## config.mk

```make
export PLATFORM = ihp-sg13g2
export DESIGN_NAME = piano_mode_ctrl_flat
export DESIGN_NICKNAME = d
export VERILOG_FILES = /design/src/rtl/piano_mode_ctrl_if.sv /design/src/rtl/piano_mode_ctrl.sv /design/src/flat_wrapper.sv
export SDC_FILE = /design/constraint.sdc
export NUM_CORES = 1
export LEC_CHECK = 0
export ABC_CLOCK_PERIOD_IN_PS = 7170
export BUFFER_PORTS_ARGS = -buffer_cell sg13g2_buf_4
export CAP_MARGIN = 20
export CELL_PAD_IN_SITES_DETAIL_PLACEMENT = 0
export CELL_PAD_IN_SITES_GLOBAL_PLACEMENT = 1
export CORE_MARGIN = 17
export CORE_UTILIZATION = 33
export DETAILED_ROUTE_END_ITERATION = 10
export GPL_ROUTABILITY_DRIVEN = 0
export PLACE_DENSITY = 0.71
export SYNTH_ARGS = -nofsm -noshare
export SYNTH_HDL_FRONTEND = slang
export SYNTH_SLANG_ARGS = --single-unit
```

## constraint.sdc

```tcl
create_clock -name clk -period 7.17 [get_ports clk]
set_clock_uncertainty 0.05 [all_clocks]
set_input_delay 0.717 -clock clk [delete_from_list [all_inputs] [get_ports clk]]
set_output_delay 0.717 -clock clk [all_outputs]
set_load 0.005 [all_outputs]
```

## src/rtl/piano_mode_ctrl_if.sv

```systemverilog
// ---------------------------------------------------------------------------
// piano_mode_ctrl_if
//
// Groups the front-panel, keyboard and controller-status signals of the piano
// mode controller so they can be passed around as a single port.
//
//   btn_next     raw "advance cursor" button level
//   btn_confirm  raw "enter mode" button level
//   btn_back     raw "leave mode" button level
//   setting      raw remap request level
//   key_in       raw key levels, one bit per key
//   cursor       highlighted mode index (to the display decoder)
//   mode_en      one-hot enable of the running mode engine
//   remap_busy   high while the key remap table is being rebuilt
//   key_map      flattened key->note-slot table, slice k = slot of key k
//   note_out     remapped debounced keys for the active engine
//
// Modports: master = board side (drives buttons/keys, observes status),
//           slave  = the controller itself.
// N_MODES / N_KEYS must match the parameters of the attached controller.
// ---------------------------------------------------------------------------
interface piano_mode_ctrl_if #(
    parameter int N_MODES = 4,
    parameter int N_KEYS  = 8
);
    localparam int MW = $clog2(N_MODES);
    localparam int KW = $clog2(N_KEYS);

    logic                   btn_next;
    logic                   btn_confirm;
    logic                   btn_back;
    logic                   setting;
    logic [N_KEYS-1:0]      key_in;
    logic [MW-1:0]          cursor;
    logic [N_MODES-1:0]     mode_en;
    logic                   remap_busy;
    logic [N_KEYS*KW-1:0]   key_map;
    logic [N_KEYS-1:0]      note_out;

    modport master (
        output btn_next, btn_confirm, btn_back, setting, key_in,
        input  cursor, mode_en, remap_busy, key_map, note_out
    );

    modport slave (
        input  btn_next, btn_confirm, btn_back, setting, key_in,
        output cursor, mode_en, remap_busy, key_map, note_out
    );
endinterface

```

## src/rtl/piano_mode_ctrl.sv

```systemverilog
// ---------------------------------------------------------------------------
// piano_mode_ctrl
//
// Top-level mode controller of the FPGA piano. Every raw button/key level is
// synchronised and debounced; rising edges of the debounced levels drive a
// three-state controller:
//   MENU  - btn_next cycles the cursor over N_MODES modes, btn_confirm enters
//           RUN, a held "setting" level enters REMAP.
//   RUN   - one-hot enable of the highlighted mode engine, debounced keys are
//           forwarded through the key->note table; btn_back returns to MENU.
//   REMAP - keys pressed in order receive note slots 0,1,2,...; once every
//           key has a slot the new table is committed. Dropping "setting"
//           before that aborts and keeps the old table.
//
// Ports:
//   clk  system clock
//   rst  asynchronous, active-high reset
//   bus  piano_mode_ctrl_if.slave (buttons/keys in, cursor/mode_en/
//        remap_busy/key_map/note_out out)
//
// Parameters:
//   N_MODES    number of selectable modes (>= 2)
//   N_KEYS     number of keys and note slots (>= 2)
//   DB_CYCLES  debounce stability window in clk cycles
// ---------------------------------------------------------------------------
module piano_mode_ctrl #(
    parameter int N_MODES   = 4,
    parameter int N_KEYS    = 8,
    parameter int DB_CYCLES = 1_000_000
) (
    input  logic             clk,
    input  logic             rst,
    piano_mode_ctrl_if.slave bus
);
    localparam int MW  = $clog2(N_MODES);
    localparam int KW  = $clog2(N_KEYS);
    // Debounced inputs: bit 0 next, 1 confirm, 2 back, 3 setting, 4.. keys.
    localparam int NIN = 4 + N_KEYS;
    localparam int CW  = $clog2(DB_CYCLES + 1);

    localparam logic [MW-1:0]      LAST_MODE = MW'(N_MODES - 1);
    localparam logic [KW-1:0]      LAST_SLOT = KW'(N_KEYS - 1);
    localparam logic [CW-1:0]      DB_LAST   = CW'(DB_CYCLES - 1);
    localparam logic [N_MODES-1:0] MODE_ONE  = {{(N_MODES-1){1'b0}}, 1'b1};

    typedef enum logic [1:0] {
        ST_MENU  = 2'd0,
        ST_RUN   = 2'd1,
        ST_REMAP = 2'd2
    } state_t;

    // -----------------------------------------------------------------------
    // Synchroniser + debouncer per raw input
    // -----------------------------------------------------------------------
    logic [NIN-1:0] raw_in;
    logic [NIN-1:0] db_lvl;

    assign raw_in = {bus.key_in, bus.setting, bus.btn_back, bus.btn_confirm, bus.btn_next};

    genvar gi;
    generate
        for (gi = 0; gi < NIN; gi++) begin : g_db
            logic          sync1_reg;
            logic          sync2_reg;
            logic          lvl_reg;
            logic [CW-1:0] cnt_reg;

            // The debounced level only follows the synchronised input after
            // DB_CYCLES consecutive samples that disagree with it; a single
            // agreeing sample (a bounce back) restarts the count.
            always_ff @(posedge clk or posedge rst) begin
                if (rst) begin
                    sync1_reg <= 1'b0;
                    sync2_reg <= 1'b0;
                    lvl_reg   <= 1'b0;
                    cnt_reg   <= '0;
                end else begin
                    sync1_reg <= raw_in[gi];
                    sync2_reg <= sync1_reg;
                    if (sync2_reg == lvl_reg) begin
                        cnt_reg <= '0;
                    end else if (cnt_reg == DB_LAST) begin
                        lvl_reg <= sync2_reg;
                        cnt_reg <= '0;
                    end else begin
                        cnt_reg <= cnt_reg + 1'b1;
                    end
                end
            end

            assign db_lvl[gi] = lvl_reg;
        end
    endgenerate

    // -----------------------------------------------------------------------
    // Rise pulses from the debounced levels
    // -----------------------------------------------------------------------
    logic [2:0]        btn_prev_reg;
    logic [N_KEYS-1:0] key_prev_reg;
    logic              next_p;
    logic              conf_p;
    logic              back_p;
    logic              set_lvl;
    logic [N_KEYS-1:0] key_db;
    logic [N_KEYS-1:0] key_p;

    assign next_p  = db_lvl[0] & ~btn_prev_reg[0];
    assign conf_p  = db_lvl[1] & ~btn_prev_reg[1];
    assign back_p  = db_lvl[2] & ~btn_prev_reg[2];
    assign set_lvl = db_lvl[3];
    assign key_db  = db_lvl[NIN-1:4];
    assign key_p   = key_db & ~key_prev_reg;

    // -----------------------------------------------------------------------
    // Controller state
    // -----------------------------------------------------------------------
    // map_reg is the live table. It is left untouched throughout REMAP, so it
    // doubles as the shadow copy: abort simply keeps it, commit overwrites it
    // with new_reg, the table being rebuilt.
    state_t             state_reg,   state_next;
    logic [MW-1:0]      cursor_reg,  cursor_next;
    logic [KW-1:0]      map_reg     [N_KEYS];
    logic [KW-1:0]      map_next    [N_KEYS];
    logic [KW-1:0]      new_reg     [N_KEYS];
    logic [KW-1:0]      new_next    [N_KEYS];
    logic [N_KEYS-1:0]  asg_reg,     asg_next;
    logic [KW-1:0]      slot_reg,    slot_next;
    logic [N_MODES-1:0] mode_en_reg, mode_en_next;
    logic [N_KEYS-1:0]  note_reg,    note_next;

    // Lowest-index rising key that does not have a slot yet; other keys
    // rising in the same cycle are dropped.
    logic [N_KEYS-1:0]  key_cand;
    logic               pick_valid;
    logic [KW-1:0]      pick_idx;

    always_comb begin
        key_cand   = key_p & ~asg_reg;
        pick_valid = 1'b0;
        pick_idx   = '0;
        for (int k = N_KEYS - 1; k >= 0; k--) begin
            if (key_cand[k]) begin
                pick_valid = 1'b1;
                pick_idx   = KW'(k);
            end
        end
    end

    always_comb begin
        state_next  = state_reg;
        cursor_next = cursor_reg;
        map_next    = map_reg;
        new_next    = new_reg;
        asg_next    = asg_reg;
        slot_next   = slot_reg;

        case (state_reg)
            ST_MENU: begin
                if (conf_p) begin
                    state_next = ST_RUN;
                end else begin
                    if (next_p) begin
                        cursor_next = (cursor_reg == LAST_MODE) ? '0 : cursor_reg + 1'b1;
                    end
                    if (set_lvl) begin
                        state_next = ST_REMAP;
                        new_next   = map_reg;
                        asg_next   = '0;
                        slot_next  = '0;
                    end
                end
            end

            ST_RUN: begin
                if (back_p) begin
                    state_next = ST_MENU;
                end
            end

            ST_REMAP: begin
                // Abort wins over a key arriving in the same cycle, even the
                // one that would have completed the table.
                if (!set_lvl) begin
                    state_next = ST_MENU;
                end else if (pick_valid) begin
                    new_next[pick_idx] = slot_reg;
                    asg_next[pick_idx] = 1'b1;
                    if (slot_reg == LAST_SLOT) begin
                        map_next   = new_next;
                        state_next = ST_MENU;
                    end else begin
                        slot_next = slot_reg + 1'b1;
                    end
                end
            end

            default: begin
                state_next = ST_MENU;
            end
        endcase

        // Outputs are registered from the next state so they change on the
        // same edge as the state itself.
        mode_en_next = '0;
        if (state_next == ST_RUN) begin
            mode_en_next = MODE_ONE << cursor_next;
        end

        note_next = '0;
        if (state_next == ST_RUN) begin
            for (int k = 0; k < N_KEYS; k++) begin
                note_next[map_reg[k]] = note_next[map_reg[k]] | key_db[k];
            end
        end
    end

    always_ff @(posedge clk or posedge rst) begin
        if (rst) begin
            state_reg    <= ST_MENU;
            cursor_reg   <= '0;
            asg_reg      <= '0;
            slot_reg     <= '0;
            mode_en_reg  <= '0;
            note_reg     <= '0;
            btn_prev_reg <= '0;
            key_prev_reg <= '0;
            for (int k = 0; k < N_KEYS; k++) begin
                map_reg[k] <= KW'(k);
                new_reg[k] <= KW'(k);
            end
        end else begin
            state_reg    <= state_next;
            cursor_reg   <= cursor_next;
            asg_reg      <= asg_next;
            slot_reg     <= slot_next;
            mode_en_reg  <= mode_en_next;
            note_reg     <= note_next;
            btn_prev_reg <= db_lvl[2:0];
            key_prev_reg <= key_db;
            map_reg      <= map_next;
            new_reg      <= new_next;
        end
    end

    // -----------------------------------------------------------------------
    // Outputs
    // -----------------------------------------------------------------------
    assign bus.cursor     = cursor_reg;
    assign bus.mode_en    = mode_en_reg;
    assign bus.remap_busy = (state_reg == ST_REMAP);
    assign bus.note_out   = note_reg;

    generate
        for (gi = 0; gi < N_KEYS; gi++) begin : g_map_out
            assign bus.key_map[gi*KW +: KW] = map_reg[gi];
        end
    endgenerate

endmodule

```

## src/flat_wrapper.sv

```systemverilog
// flat-port wrapper written by rule: the top's interface ports become plain ports
module piano_mode_ctrl_flat 
#(
    parameter int N_MODES   = 4,
    parameter int N_KEYS    = 8,
    parameter int DB_CYCLES = 1_000_000
)
  (clk, rst, bus_btn_next, bus_btn_confirm, bus_btn_back, bus_setting, bus_key_in, bus_cursor, bus_mode_en, bus_remap_busy, bus_key_map, bus_note_out);
  piano_mode_ctrl_if #(.N_MODES(N_MODES), .N_KEYS(N_KEYS)) bus_i ();
  input  logic clk;
  input  logic rst;
  input wire logic [$bits(bus_i.btn_next)-1:0] bus_btn_next;
  input wire logic [$bits(bus_i.btn_confirm)-1:0] bus_btn_confirm;
  input wire logic [$bits(bus_i.btn_back)-1:0] bus_btn_back;
  input wire logic [$bits(bus_i.setting)-1:0] bus_setting;
  input wire logic [$bits(bus_i.key_in)-1:0] bus_key_in;
  output wire logic [$bits(bus_i.cursor)-1:0] bus_cursor;
  output wire logic [$bits(bus_i.mode_en)-1:0] bus_mode_en;
  output wire logic [$bits(bus_i.remap_busy)-1:0] bus_remap_busy;
  output wire logic [$bits(bus_i.key_map)-1:0] bus_key_map;
  output wire logic [$bits(bus_i.note_out)-1:0] bus_note_out;
  assign bus_i.btn_next = bus_btn_next;
  assign bus_i.btn_confirm = bus_btn_confirm;
  assign bus_i.btn_back = bus_btn_back;
  assign bus_i.setting = bus_setting;
  assign bus_i.key_in = bus_key_in;
  assign bus_cursor = bus_i.cursor;
  assign bus_mode_en = bus_i.mode_en;
  assign bus_remap_busy = bus_i.remap_busy;
  assign bus_key_map = bus_i.key_map;
  assign bus_note_out = bus_i.note_out;
  piano_mode_ctrl #(.N_MODES(N_MODES), .N_KEYS(N_KEYS), .DB_CYCLES(DB_CYCLES)) u_core (.clk(clk), .rst(rst), .bus(bus_i));
endmodule
```

==> key figures, run 1 <==
Status
  – Status: finished clean

Timing
  – Max-fanout violation count: 0
  – Slew @ Worst Pin: 0.448 ns
  – Max Fclk: 325 MHz
  – Final setup TNS: 0 ns
  – Slew Limit Fails: 0
  – Final worst path period need: 3.08 ns
  – Period utilization: 0.429
  – Final setup fails: 0
  – Max transition margin: 0.821
  – Final hold viol count: 0
  – RSZ-0062 raised after global routing: no

Clock network
  – H-tree levels: 3
  – Max Root-Sink Buffers: 3
  – Setup bufs post-CTS: 0
  – Register clock-pin slew on the reported worst setup and hold paths: 0.02 ns
  – CTS tree: done
  – Cts repair resizes: 0
  – Post-cts hold buffer count: 0
  – # clock sinks: 362
  – Worst-Skew Late Latency: 0.28 ns
  – Clock buffer count from CTS: 55
  – Root Buffer: buf_16

Finish
  – Layout Nets: 2064
  – Share of layout cells above drive strength 1: 0.0644
  – Fillers: 6192
  – Fin util: 0.360
  – Max reg flops: 240
  – Most common cell after layout, fill and taps aside: dfrbpq_1
  – Antenna cell count: 0
  – Final Cell Area: 0.0360 sq mm
  – Synth-to-layout area growth: 7.14%
  – Most frequent cells in the layout: dfrbpq_1, nor2_1, xnor2_1

Route
  – Via count: 12900
  – DRC viols: 0
  – Wire per inst: 25.7 um
  – Routed Antenna Nets: 0
  – Drt initial violations: 609
  – Drt via density: 6.28
  – Pre-Repair DR Iteration Count: 5
  – WL final: 52700 um

Floorplanning
  – Placeable core area: 0.0998 sq mm
  – Initial core utilization: 0.336
  – Die X: 353 um
  – Chip height: 353 um
  – Standard-cell rows: 83
  – Tap cell count: 0
  – Die ar.: 0.125 sq mm
  – I/O Pins: 53

Critical path
  – Critical path launch point type: flop
  – Reg2reg path depth: 14
  – Critical Path Sink Type: flop
  – WP data arrival: 3.17 ns
  – Req. time, crit path: 7.26 ns
  – CP Class: reg -> reg
  – Worst-path fanout max: 8

Run
  – Max Cap Viol: 0

GRT
  – Vias in the first global route: 13700
  – Grt ovf: 0
  – Initial antenna violation count: 0
  – All-Layer GR Usage: 0.0560
  – Largest net degree at the start of global routing: 9
  – Global-route wire length before repair: 86600 um

Hold path
  – Worst Hold Class: reg -> reg
  – Worst hold path depth: 0

Pwr
  – Design Power: 4.61 mW
  – Peak supply drop: 2.79 mV
  – Pwr dens: 128 mW/mm^2
  – Pleak: 4190 nW

Yosys
  – Mapped Area: 0.0336 sq mm
  – Synthesized instance count: 2027
  – Mapped Nets: 2041
  – Synth warn: 1
  – Register area share after synthesis: 0.528
  – Synth Area per Inst: 16.6 sq um
  – Synth cell types: 40
  – FF+latch count, synth: 362
  – Post-synth top flop: dfrbpq_1

Placed design
  – Final HPWL DP: 39900 um
  – # port buffers: 52
  – Placement Cell Area: 0.0333 sq mm
[synthesized netlist by cell type, types with 3 or more instances]
cell type / n / area [sq um]
dfrbpq_1: 362 / 17700
nor2_1: 350 / 2540
xnor2_1: 163 / 2370
nand2_1: 157 / 1140
buf_1: 134 / 973
inv_1: 121 / 659
nand3_1: 87 / 789
xor2_1: 85 / 1230
o21ai_1: 83 / 753
buf_2: 56 / 508
a21oi_1: 51 / 463
a22oi_1: 50 / 542
nor4_1: 42 / 457
or2_1: 34 / 308
nor3_1: 31 / 281
and2_1: 29 / 263
nand2b_1: 28 / 254
nor2b_1: 23 / 209
and3_1: 21 / 267
a221oi_1: 17 / 247
and4_1: 16 / 232
mux2_1: 11 / 200
buf_4: 10 / 145
nand3b_1: 10 / 127
a21o_1: 8 / 102
nand4_1: 8 / 87.1
buf_8: 7 / 165
nor2_2: 6 / 65.3
or3_1: 6 / 76.2
a21oi_2: 4 / 58.1
mux2_2: 4 / 79.8
or4_1: 3 / 43.5
[metal layers]
metal	share of wire	global-route usage	wire [um]	vias up
Metal5	0.000038	0	2	-
Metal3	0.49	0.0993	25800	191
Metal1	-	-	-	6838
Metal4	0.020	0.00115	1060	2
Metal2	0.49	0.126	25900	5841
[stage by stage]
step / hold WS (ns) / instances / setup slack [ns]
finish: 0.144 / 2051 / 4.09
global route: 0.146 / 2051 / 3.76
CTS: 0.144 / 2051 / 4.16
detailed placement: 0.134 / 1993 / 4.18
global placement: 0.136 / 1993 / 4.24
floorplan: 0.134 / 2027 / 0.101
[kinds of logic (layout without fill, tap and decap cells)]
family                 after synthesis  in the layout  share of synthesized area
XOR/XNOR                           248            248                      0.107
AND/OR/NAND/NOR                    858            858                      0.216
buffers and inverters              331            355                     0.0759
flip-flops                         362            362                      0.528
multiplexers                        15             15                    0.00832
AO/OA/AOI/OAI                      213            213                     0.0645
[path summary, 6_finish.rpt]
kind / slack (ns) / end / start
max: 4.09 / u_core.bus.note_out[6] / u_core.bus.key_map[1]
min: 0.14 / u_core.g_db[2].sync2_reg / u_core.g_db[2].sync1_reg
max reg2reg: 4.09 / u_core.bus.note_out[6] / u_core.bus.key_map[1]
min reg2reg: 0.14 / u_core.g_db[2].sync2_reg / u_core.g_db[2].sync1_reg
max in group asynchronous: 4.87 / u_core.g_db[7].cnt_reg[2] / rst
min in group asynchronous: 0.83 / u_core.g_db[1].cnt_reg[8] / rst
[report_power, final]
| part | total (mW) | switching (mW) | internal (mW) |
|---|---|---|---|
| Clock | 1.77 | 0.594 | 1.18 |
| Combinational | 0.0662 | 0.0460 | 0.0200 |
| Sequential | 2.77 | 0.0110 | 2.76 |
| Total | 4.61 | 0.651 | 3.95 |
[critical path, stage by stage, from the launching register on]
cell and delay [ns]:
dfrbpq_1 0.26, buf_1 0.21, xnor2_1 0.13, a22oi_1 0.25, o21ai_1 0.14, mux2_1 0.17, a22oi_1 0.21, a221oi_1 0.22
o21ai_1 0.23, nand3_1 0.21, a221oi_1 0.20, nand2_1 0.11, nor4_2 0.31, mux2_2 0.20, a21oi_2 0.05
[final cells by class]
class / instances / area [sq um] / share of cell area
Sequential cell: 362 / 17700 / 0.493
Multi-Input combinational cell: 1334 / 13300 / 0.370
Clock buffer: 58 / 2630 / 0.0731
Timing Repair Buffer: 175 / 1650 / 0.0458
Inverter: 122 / 666 / 0.0185
Power figures use the tool's default switching activity.
==> run 2: changes to the inputs <==
--- a/config.mk
+++ b/config.mk
@@ -5,7 +5,7 @@
 export SDC_FILE = /design/constraint.sdc
 export NUM_CORES = 1
 export LEC_CHECK = 0
-export ABC_CLOCK_PERIOD_IN_PS = 7170
+export ABC_CLOCK_PERIOD_IN_PS = 2900
 export BUFFER_PORTS_ARGS = -buffer_cell sg13g2_buf_4
 export CAP_MARGIN = 20
 export CELL_PAD_IN_SITES_DETAIL_PLACEMENT = 0
@@ -14,7 +14,7 @@
 export CORE_UTILIZATION = 33
 export DETAILED_ROUTE_END_ITERATION = 10
 export GPL_ROUTABILITY_DRIVEN = 0
-export PLACE_DENSITY = 0.71
+export PLACE_DENSITY = 0.68
 export SYNTH_ARGS = -nofsm -noshare
 export SYNTH_HDL_FRONTEND = slang
 export SYNTH_SLANG_ARGS = --single-unit
==> constraint.sdc (replaced) <==
create_clock -name clk -period 2.9 [get_ports clk]
set_clock_uncertainty 0.05 [all_clocks]
set_input_delay 0.29 -clock clk [delete_from_list [all_inputs] [get_ports clk]]
set_output_delay 0.29 -clock clk [all_outputs]
set_load 0.005 [all_outputs]
==> key figures, run 2 (synthesized netlist as in run 1, its figures left out) <==
Pwr
  – Pwr dens: 313 mW/mm^2 (+140%)
  – Peak supply drop: 3.24 mV (+16%)
  – Pleak: 4150 nW (-0.94%)
  – Design Power: 11.4 mW (+150%)

Critical path
  – Critical path launch point type: flop
  – WP data arrival: 2.84 ns (-0.33 ns)
  – Critical R2R Capture: u_core.bus.note_out[4]
  – Reg2reg path depth: 17 (+3)
  – R2R setup slack: 0.15 ns (-3.94 ns)
  – Worst-path fanout max: 8 (unchanged)
  – Critical Path Sink Type: flop
  – CP Class: reg -> reg
  – Req. time, crit path: 3.00 ns (-4.26 ns)
  – Worst reg2reg startpoint: u_core.bus.key_map[5]

GRT
  – All-Layer GR Usage: 0.0567 (+0.000696)
  – Initial antenna violation count: 0 (unchanged)
  – Vias in the first global route: 13800 (+1.1%)
  – Global-route wire length before repair: 87300 um (+0.75%)
  – Largest net degree at the start of global routing: 9 (unchanged)
  – Grt ovf: 0 (unchanged)

Clock network
  – Register clock-pin slew on the reported worst setup and hold paths: 0.02 ns (about the same)
  – Root Buffer: buf_16
  – H-tree levels: 3 (unchanged)
  – Worst-Skew Late Latency: 0.28 ns (about the same)
  – # clock sinks: 362 (unchanged)
  – Clock buffer count from CTS: 55 (unchanged)
  – CTS tree: done
  – Max Root-Sink Buffers: 3 (unchanged)

Run
  – Max Cap Viol: 0 (unchanged)

Timing
  – Final hold viol count: 0 (unchanged)
  – Max Fclk: 364 MHz (+12%)
  – Final hold slack: 0.0630 ns (-0.0806 ns)
  – Slew Limit Fails: 0 (unchanged)
  – Slew @ Worst Pin: 0.430 ns (-0.0178 ns)
  – Final worst path period need: 2.75 ns (-0.330 ns)
  – Final setup fails: 0 (unchanged)
  – Period utilization: 0.948 (+0.518)
  – Max transition margin: 0.828 (+0.00710)
  – Max-fanout violation count: 0 (unchanged)

Floorplanning
  – Die ar.: 0.125 sq mm (unchanged)
  – Tap cell count: 0 (unchanged)
  – Placeable core area: 0.0998 sq mm (unchanged)
  – Initial core utilization: 0.336 (unchanged)
  – Chip height: 353 um (unchanged)
  – I/O Pins: 53 (unchanged)
  – Die X: 353 um (unchanged)
  – Standard-cell rows: 83 (unchanged)

Finish
  – Fin util: 0.365 (+0.00456)
  – Most common cell after layout, fill and taps aside: dfrbpq_1
  – Layout Nets: 2103 (+1.9%)
  – Max reg flops: 240 (unchanged)
  – Post-Layout Cell Count: 2090 (+1.9%)
  – Synth-to-layout area growth: 8.50%
  – Antenna cell count: 0 (unchanged)
  – Fillers: 6241 (+0.79%)
  – Most frequent cells in the layout: dfrbpq_1, nor2_1, xnor2_1
  – Share of layout cells above drive strength 1: 0.0722 (+0.00789)

Route
  – WL final: 54000 um (+2.5%)
  – Metal3 wire length: 26600 um (+3.4%)
  – Pre-Repair DR Iteration Count: 5 (unchanged)
  – DRT Metal2 WL: 26400 um (+2.0%)
  – WL Metal4: 975 um (-7.8%)
  – Drt initial violations: 542 (-11%)
  – Drt via density: 6.24 (-0.56%)
  – Wire per inst: 25.9 um (+0.55%)
  – Via count: 13000 (+1.3%)
  – DRC viols: 0 (unchanged)
  – Routed Antenna Nets: 0 (unchanged)

Placed design
  – Final HPWL DP: 40800 um (+2.1%)
  – # port buffers: 52 (unchanged)
  – Placed Instances: 2006 (+0.65%)

Hold path
  – Worst Hold Class: in -> reg
  – Worst hold path depth: 1 (+1)
  – Hold EP: u_core.g_db[8].sync1_reg
  – Hold path startpoint: bus_key_in[4]

Status
  – Status: finished clean
-- run 2: changes by cell type in the layout (fill, tap and decap cells not counted) --
cell           before  now
buf_1             123  137
nor2b_1            23   21
nor2b_2             1    3
inv_1             121  120
dfrbpq_1          362  361
and4_1             16   15
buf_2               0   10
buf_8               0    1
buf_4              52   55
and4_2              0    1
inv_4               0    1
dfrbpq_2            0    1
dlygate4sd3_1       0   11
-- run 2: how the worst max path moves through the flow --
| stage | to | depth (start not counted) | startpoint | slack [ns] |
|---|---|---|---|---|
| 2_1_floorplan | u_core.bus.note_out[0] | 21 | u_core.bus.key_map[4] | 0.42 |
| 3_3_place_gp | u_core.bus.note_out[2] | 14 | u_core.bus.key_map[5] | 0.03 |
| 3_5_place_dp | u_core.bus.note_out[4] | 14 | u_core.bus.key_map[5] | -0.04 |
| 4_1_cts | u_core.bus.note_out[0] | 15 | u_core.bus.key_map[5] | 0.06 |
| 5_1_grt | u_core.bus.note_out[4] | 16 | u_core.bus.key_map[5] | -0.02 |
| 6_report | u_core.bus.note_out[4] | 17 | u_core.bus.key_map[5] | 0.15 |
-- run 2: worst max-delay path: stages, from the launching register on --
cell,delay (ns)
dfrbpq_1,0.25
buf_1,0.18
inv_2,0.08
nand2b_1,0.07
a221oi_1,0.16
buf_2,0.13
or3_1,0.09
and4_1,0.24
o21ai_1,0.13
a221oi_1,0.18
buf_2,0.13
nand4_1,0.15
a221oi_1,0.18
nand2_1,0.11
nor4_2,0.15
buf_2,0.15
mux2_2,0.13
a21oi_2,0.05
-- run 2: final cells by class --
| class | instances | area (sq um) | share of cell area |
|---|---|---|---|
| clock buffers | 58 | 2630 | 0.0722 |
| inverters | 122 | 671 | 0.0184 |
| multi-input cells | 1334 | 13300 | 0.365 |
| flip-flops and latches | 362 | 17700 | 0.487 |
| repair buffers | 214 | 2090 | 0.0573 |
-- run 2: power by group --
part	internal [mW]	total (mW)	switching, mW
registers	6.81	6.84	0.0274
logic	0.0590	0.176	0.117
clock network	2.91	4.39	1.48
-- run 2: through the flow --
stage	cell area [sq um]	TNS [ns]	worst slack (ns)
finish	36400	0	0.152
global route	36400	-0.0592	-0.0187
CTS	36200	0	0.0607
detailed placement	33500	-0.136	-0.0365
global placement	33500	0	0.0348
floorplan	33600	0	0.422
-- run 2: repair_timing --
action | in CTS | in global routing
endpoints found under the hold margin | 8 | 3
cloned | 0 | 0
endpoints found under the setup margin | 4 | 7
hold buffers | 8 | 3
gates resized for setup | 0 | 5
setup buffers | 1 | 14
pin swaps | 1 | 9
-- run 2: per-layer routing --
| layer | global-route usage | up-vias | part of all wire |
|---|---|---|---|
| Metal1 | - | 6926 | - |
| Metal2 | 0.125 | 5910 | 0.49 |
| Metal3 | 0.103 | 205 | 0.49 |
| Metal4 | 0.0000337 | 2 | 0.018 |
| Metal5 | 0 | - | 0.00011 |
==> run 3: changes to the inputs <==
--- a/config.mk
+++ b/config.mk
@@ -8,12 +8,13 @@
 export ABC_CLOCK_PERIOD_IN_PS = 2900
 export BUFFER_PORTS_ARGS = -buffer_cell sg13g2_buf_4
 export CAP_MARGIN = 20
-export CELL_PAD_IN_SITES_DETAIL_PLACEMENT = 0
+export CELL_PAD_IN_SITES_DETAIL_PLACEMENT = 1
 export CELL_PAD_IN_SITES_GLOBAL_PLACEMENT = 1
 export CORE_MARGIN = 17
 export CORE_UTILIZATION = 33
 export DETAILED_ROUTE_END_ITERATION = 10
 export GPL_ROUTABILITY_DRIVEN = 0
+export MAX_ROUTING_LAYER = Metal4
 export PLACE_DENSITY = 0.68
 export SYNTH_ARGS = -nofsm -noshare
 export SYNTH_HDL_FRONTEND = slang
==> key figures, run 3 (synthesized netlist as in run 1, its figures left out) <==
Clock network
  – Clock buffer count from CTS: 55 (unchanged)
  – CTS tree: done
  – Root Buffer: buf_16
  – Register clock-pin slew on the reported worst setup and hold paths: 0.02 ns (about the same)
  – Max Root-Sink Buffers: 3 (unchanged)
  – Worst-Skew Late Latency: 0.29 ns (about the same)
  – H-tree levels: 3 (unchanged)
  – # clock sinks: 362 (unchanged)

Critical path
  – Worst-path fanout max: 8 (unchanged)
  – Critical Path Sink Type: flop
  – WP data arrival: 2.95 ns (+0.11 ns)
  – CP Class: reg -> reg
  – Req. time, crit path: 3.00 ns (about the same)
  – Critical path launch point type: flop

Route
  – Via count: 13100 (+0.28%)
  – Drt via density: 6.27 (+0.42%)
  – Pre-Repair DR Iteration Count: 4 (-1)
  – Routed Antenna Nets: 0 (unchanged)
  – WL final: 57600 um (+6.6%)
  – DRC viols: 0 (unchanged)
  – Wire per inst: 27.6 um (+6.7%)
  – Drt initial violations: 529 (-2.4%)

Timing
  – Slew Limit Fails: 0 (unchanged)
  – Final worst path period need: 2.85 ns (+0.103 ns)
  – Final setup fails: 0 (unchanged)
  – Max-fanout violation count: 0 (unchanged)
  – Final setup TNS: 0 ns (unchanged)
  – Slew @ Worst Pin: 0.483 ns (+0.0528 ns)
  – Max transition margin: 0.807 (-0.0211)
  – Final hold viol count: 0 (unchanged)
  – Period utilization: 0.983 (+0.0356)
  – Max Fclk: 351 MHz (-3.6%)

Pwr
  – Pleak: 3980 nW (-4.0%)
  – Design Power: 11.4 mW (about the same)
  – Pwr dens: 313 mW/mm^2 (about the same)
  – Peak supply drop: 5.76 mV (+78%)

Run
  – Max Cap Viol: 0 (unchanged)

Finish
  – Multi-input combinational cell area: 0.0133 sq mm (about the same)
  – Max reg flops: 240 (unchanged)
  – Share of layout cells above drive strength 1: 0.0700 (-0.00229)
  – Fillers: 6826 (+9.4%)
  – Fin util: 0.365 (about the same)
  – Most frequent cells in the layout: dfrbpq_1, nor2_1, xnor2_1
  – Synth-to-layout area growth: 8.44% (about the same)
  – Antenna cell count: 0 (unchanged)
  – Layout Nets: 2100 (-0.14%)
  – Most common cell after layout, fill and taps aside: dfrbpq_1
  – FF/Latch Area: 0.0177 sq mm (about the same)

Hold path
  – Worst Hold Class: in -> reg

GRT
  – Vias in the first global route: 14500 (+4.6%)
  – Grt ovf: 0 (unchanged)
  – Largest net degree at the start of global routing: 9 (unchanged)
  – All-Layer GR Usage: 0.0833 (+0.0266)
  – Initial antenna violation count: 0 (unchanged)
  – Global-route wire length before repair: 93600 um (+7.2%)

Floorplanning
  – Initial core utilization: 0.336 (unchanged)
  – Tap cell count: 0 (unchanged)
  – I/O Pins: 53 (unchanged)
  – Standard-cell rows: 83 (unchanged)
  – Chip height: 353 um (unchanged)
  – Die X: 353 um (unchanged)
  – Die ar.: 0.125 sq mm (unchanged)
  – Placeable core area: 0.0998 sq mm (unchanged)

Status
  – Status: finished clean

Placed design
  – Final HPWL DP: 44200 um (+8.4%)
  – # port buffers: 52 (unchanged)
-- run 3: cell types whose count changed in the layout (fill, tap and decap cells not counted), sizes merged --
cell  change
buf       -3
-- run 3: report_power, final --
group | internal (mW) | switching, mW | total, mW
sequential | 6.81 | 0.0284 | 6.84
combinational | 0.0589 | 0.119 | 0.178
clock | 2.91 | 1.47 | 4.38
total | 9.78 | 1.62 | 11.4
-- run 3: timing repair --
item / in CTS / in global routing
hold endpoints to repair: 8 / 3
hold buffers: 8 / 3
gates cloned: 0 / 0
setup endpoints to repair: 7 / 7
gates resized for setup: 0 / 2
pin swaps: 1 / 9
setup buffers: 1 / 11
-- run 3: cell type report --
class | instances | share of cell area
flip-flops and latches | 362 | 0.487
multi-input cells | 1334 | 0.365
clock buffers | 58 | 0.0723
repair buffers | 211 | 0.0567
inverters | 122 | 0.0184
-- run 3: path summary, 6_finish.rpt --
path / startpoint / endpoint / slack (ns) / cells after the start
min in group asynchronous: rst / u_core.g_db[0].cnt_reg[11] / 0.18 / 2
worst max-delay path: u_core.bus.key_map[1] / u_core.bus.note_out[2] / 0.05 / 16
worst min register to register: u_core.g_db[8].sync1_reg / u_core.g_db[8].sync2_reg / 0.13 / 0
worst max register to register: u_core.bus.key_map[1] / u_core.bus.note_out[2] / 0.05 / 16
worst min-delay path: bus_key_in[4] / u_core.g_db[8].sync1_reg / 0.07 / 1
max in group asynchronous: rst / u_core.asg_reg[4] / 1.71 / 6
-- run 3: through the flow --
step	worst slack (ns)	cells	instance area [sq um]	hold slack (ns)
2_1_floorplan	0.422	2027	33600	0.134
3_3_place_gp	0.0348	2006	33500	0.135
3_5_place_dp	-0.0922	2006	33500	0.135
4_1_cts	0.0107	2073	36300	0.0111
5_1_grt	-0.0763	2087	36400	0.0241
6_report	0.0488	2087	36400	0.0705
-- run 3: per-layer routing --
metal / up-vias / GRT usage / wire length [um]
Metal5: - / - / 0
Metal4: 0 / 0.000641 / 840
Metal3: 133 / 0.106 / 27600
Metal2: 6023 / 0.137 / 29200
Metal1: 6923 / - / -
-- run 3: critical path, cell delays in order (launching register included) --
cell,delay [ns]
dfrbpq_1,0.28
xnor2_1,0.14
a22oi_1,0.25
buf_1,0.14
o21ai_1,0.06
a22oi_1,0.09
and4_1,0.27
a221oi_1,0.19
o21ai_1,0.24
buf_1,0.13
nand4_1,0.14
a221oi_1,0.15
nand2_1,0.10
nor4_2,0.20
buf_8,0.13
mux2_2,0.11
a21oi_2,0.05
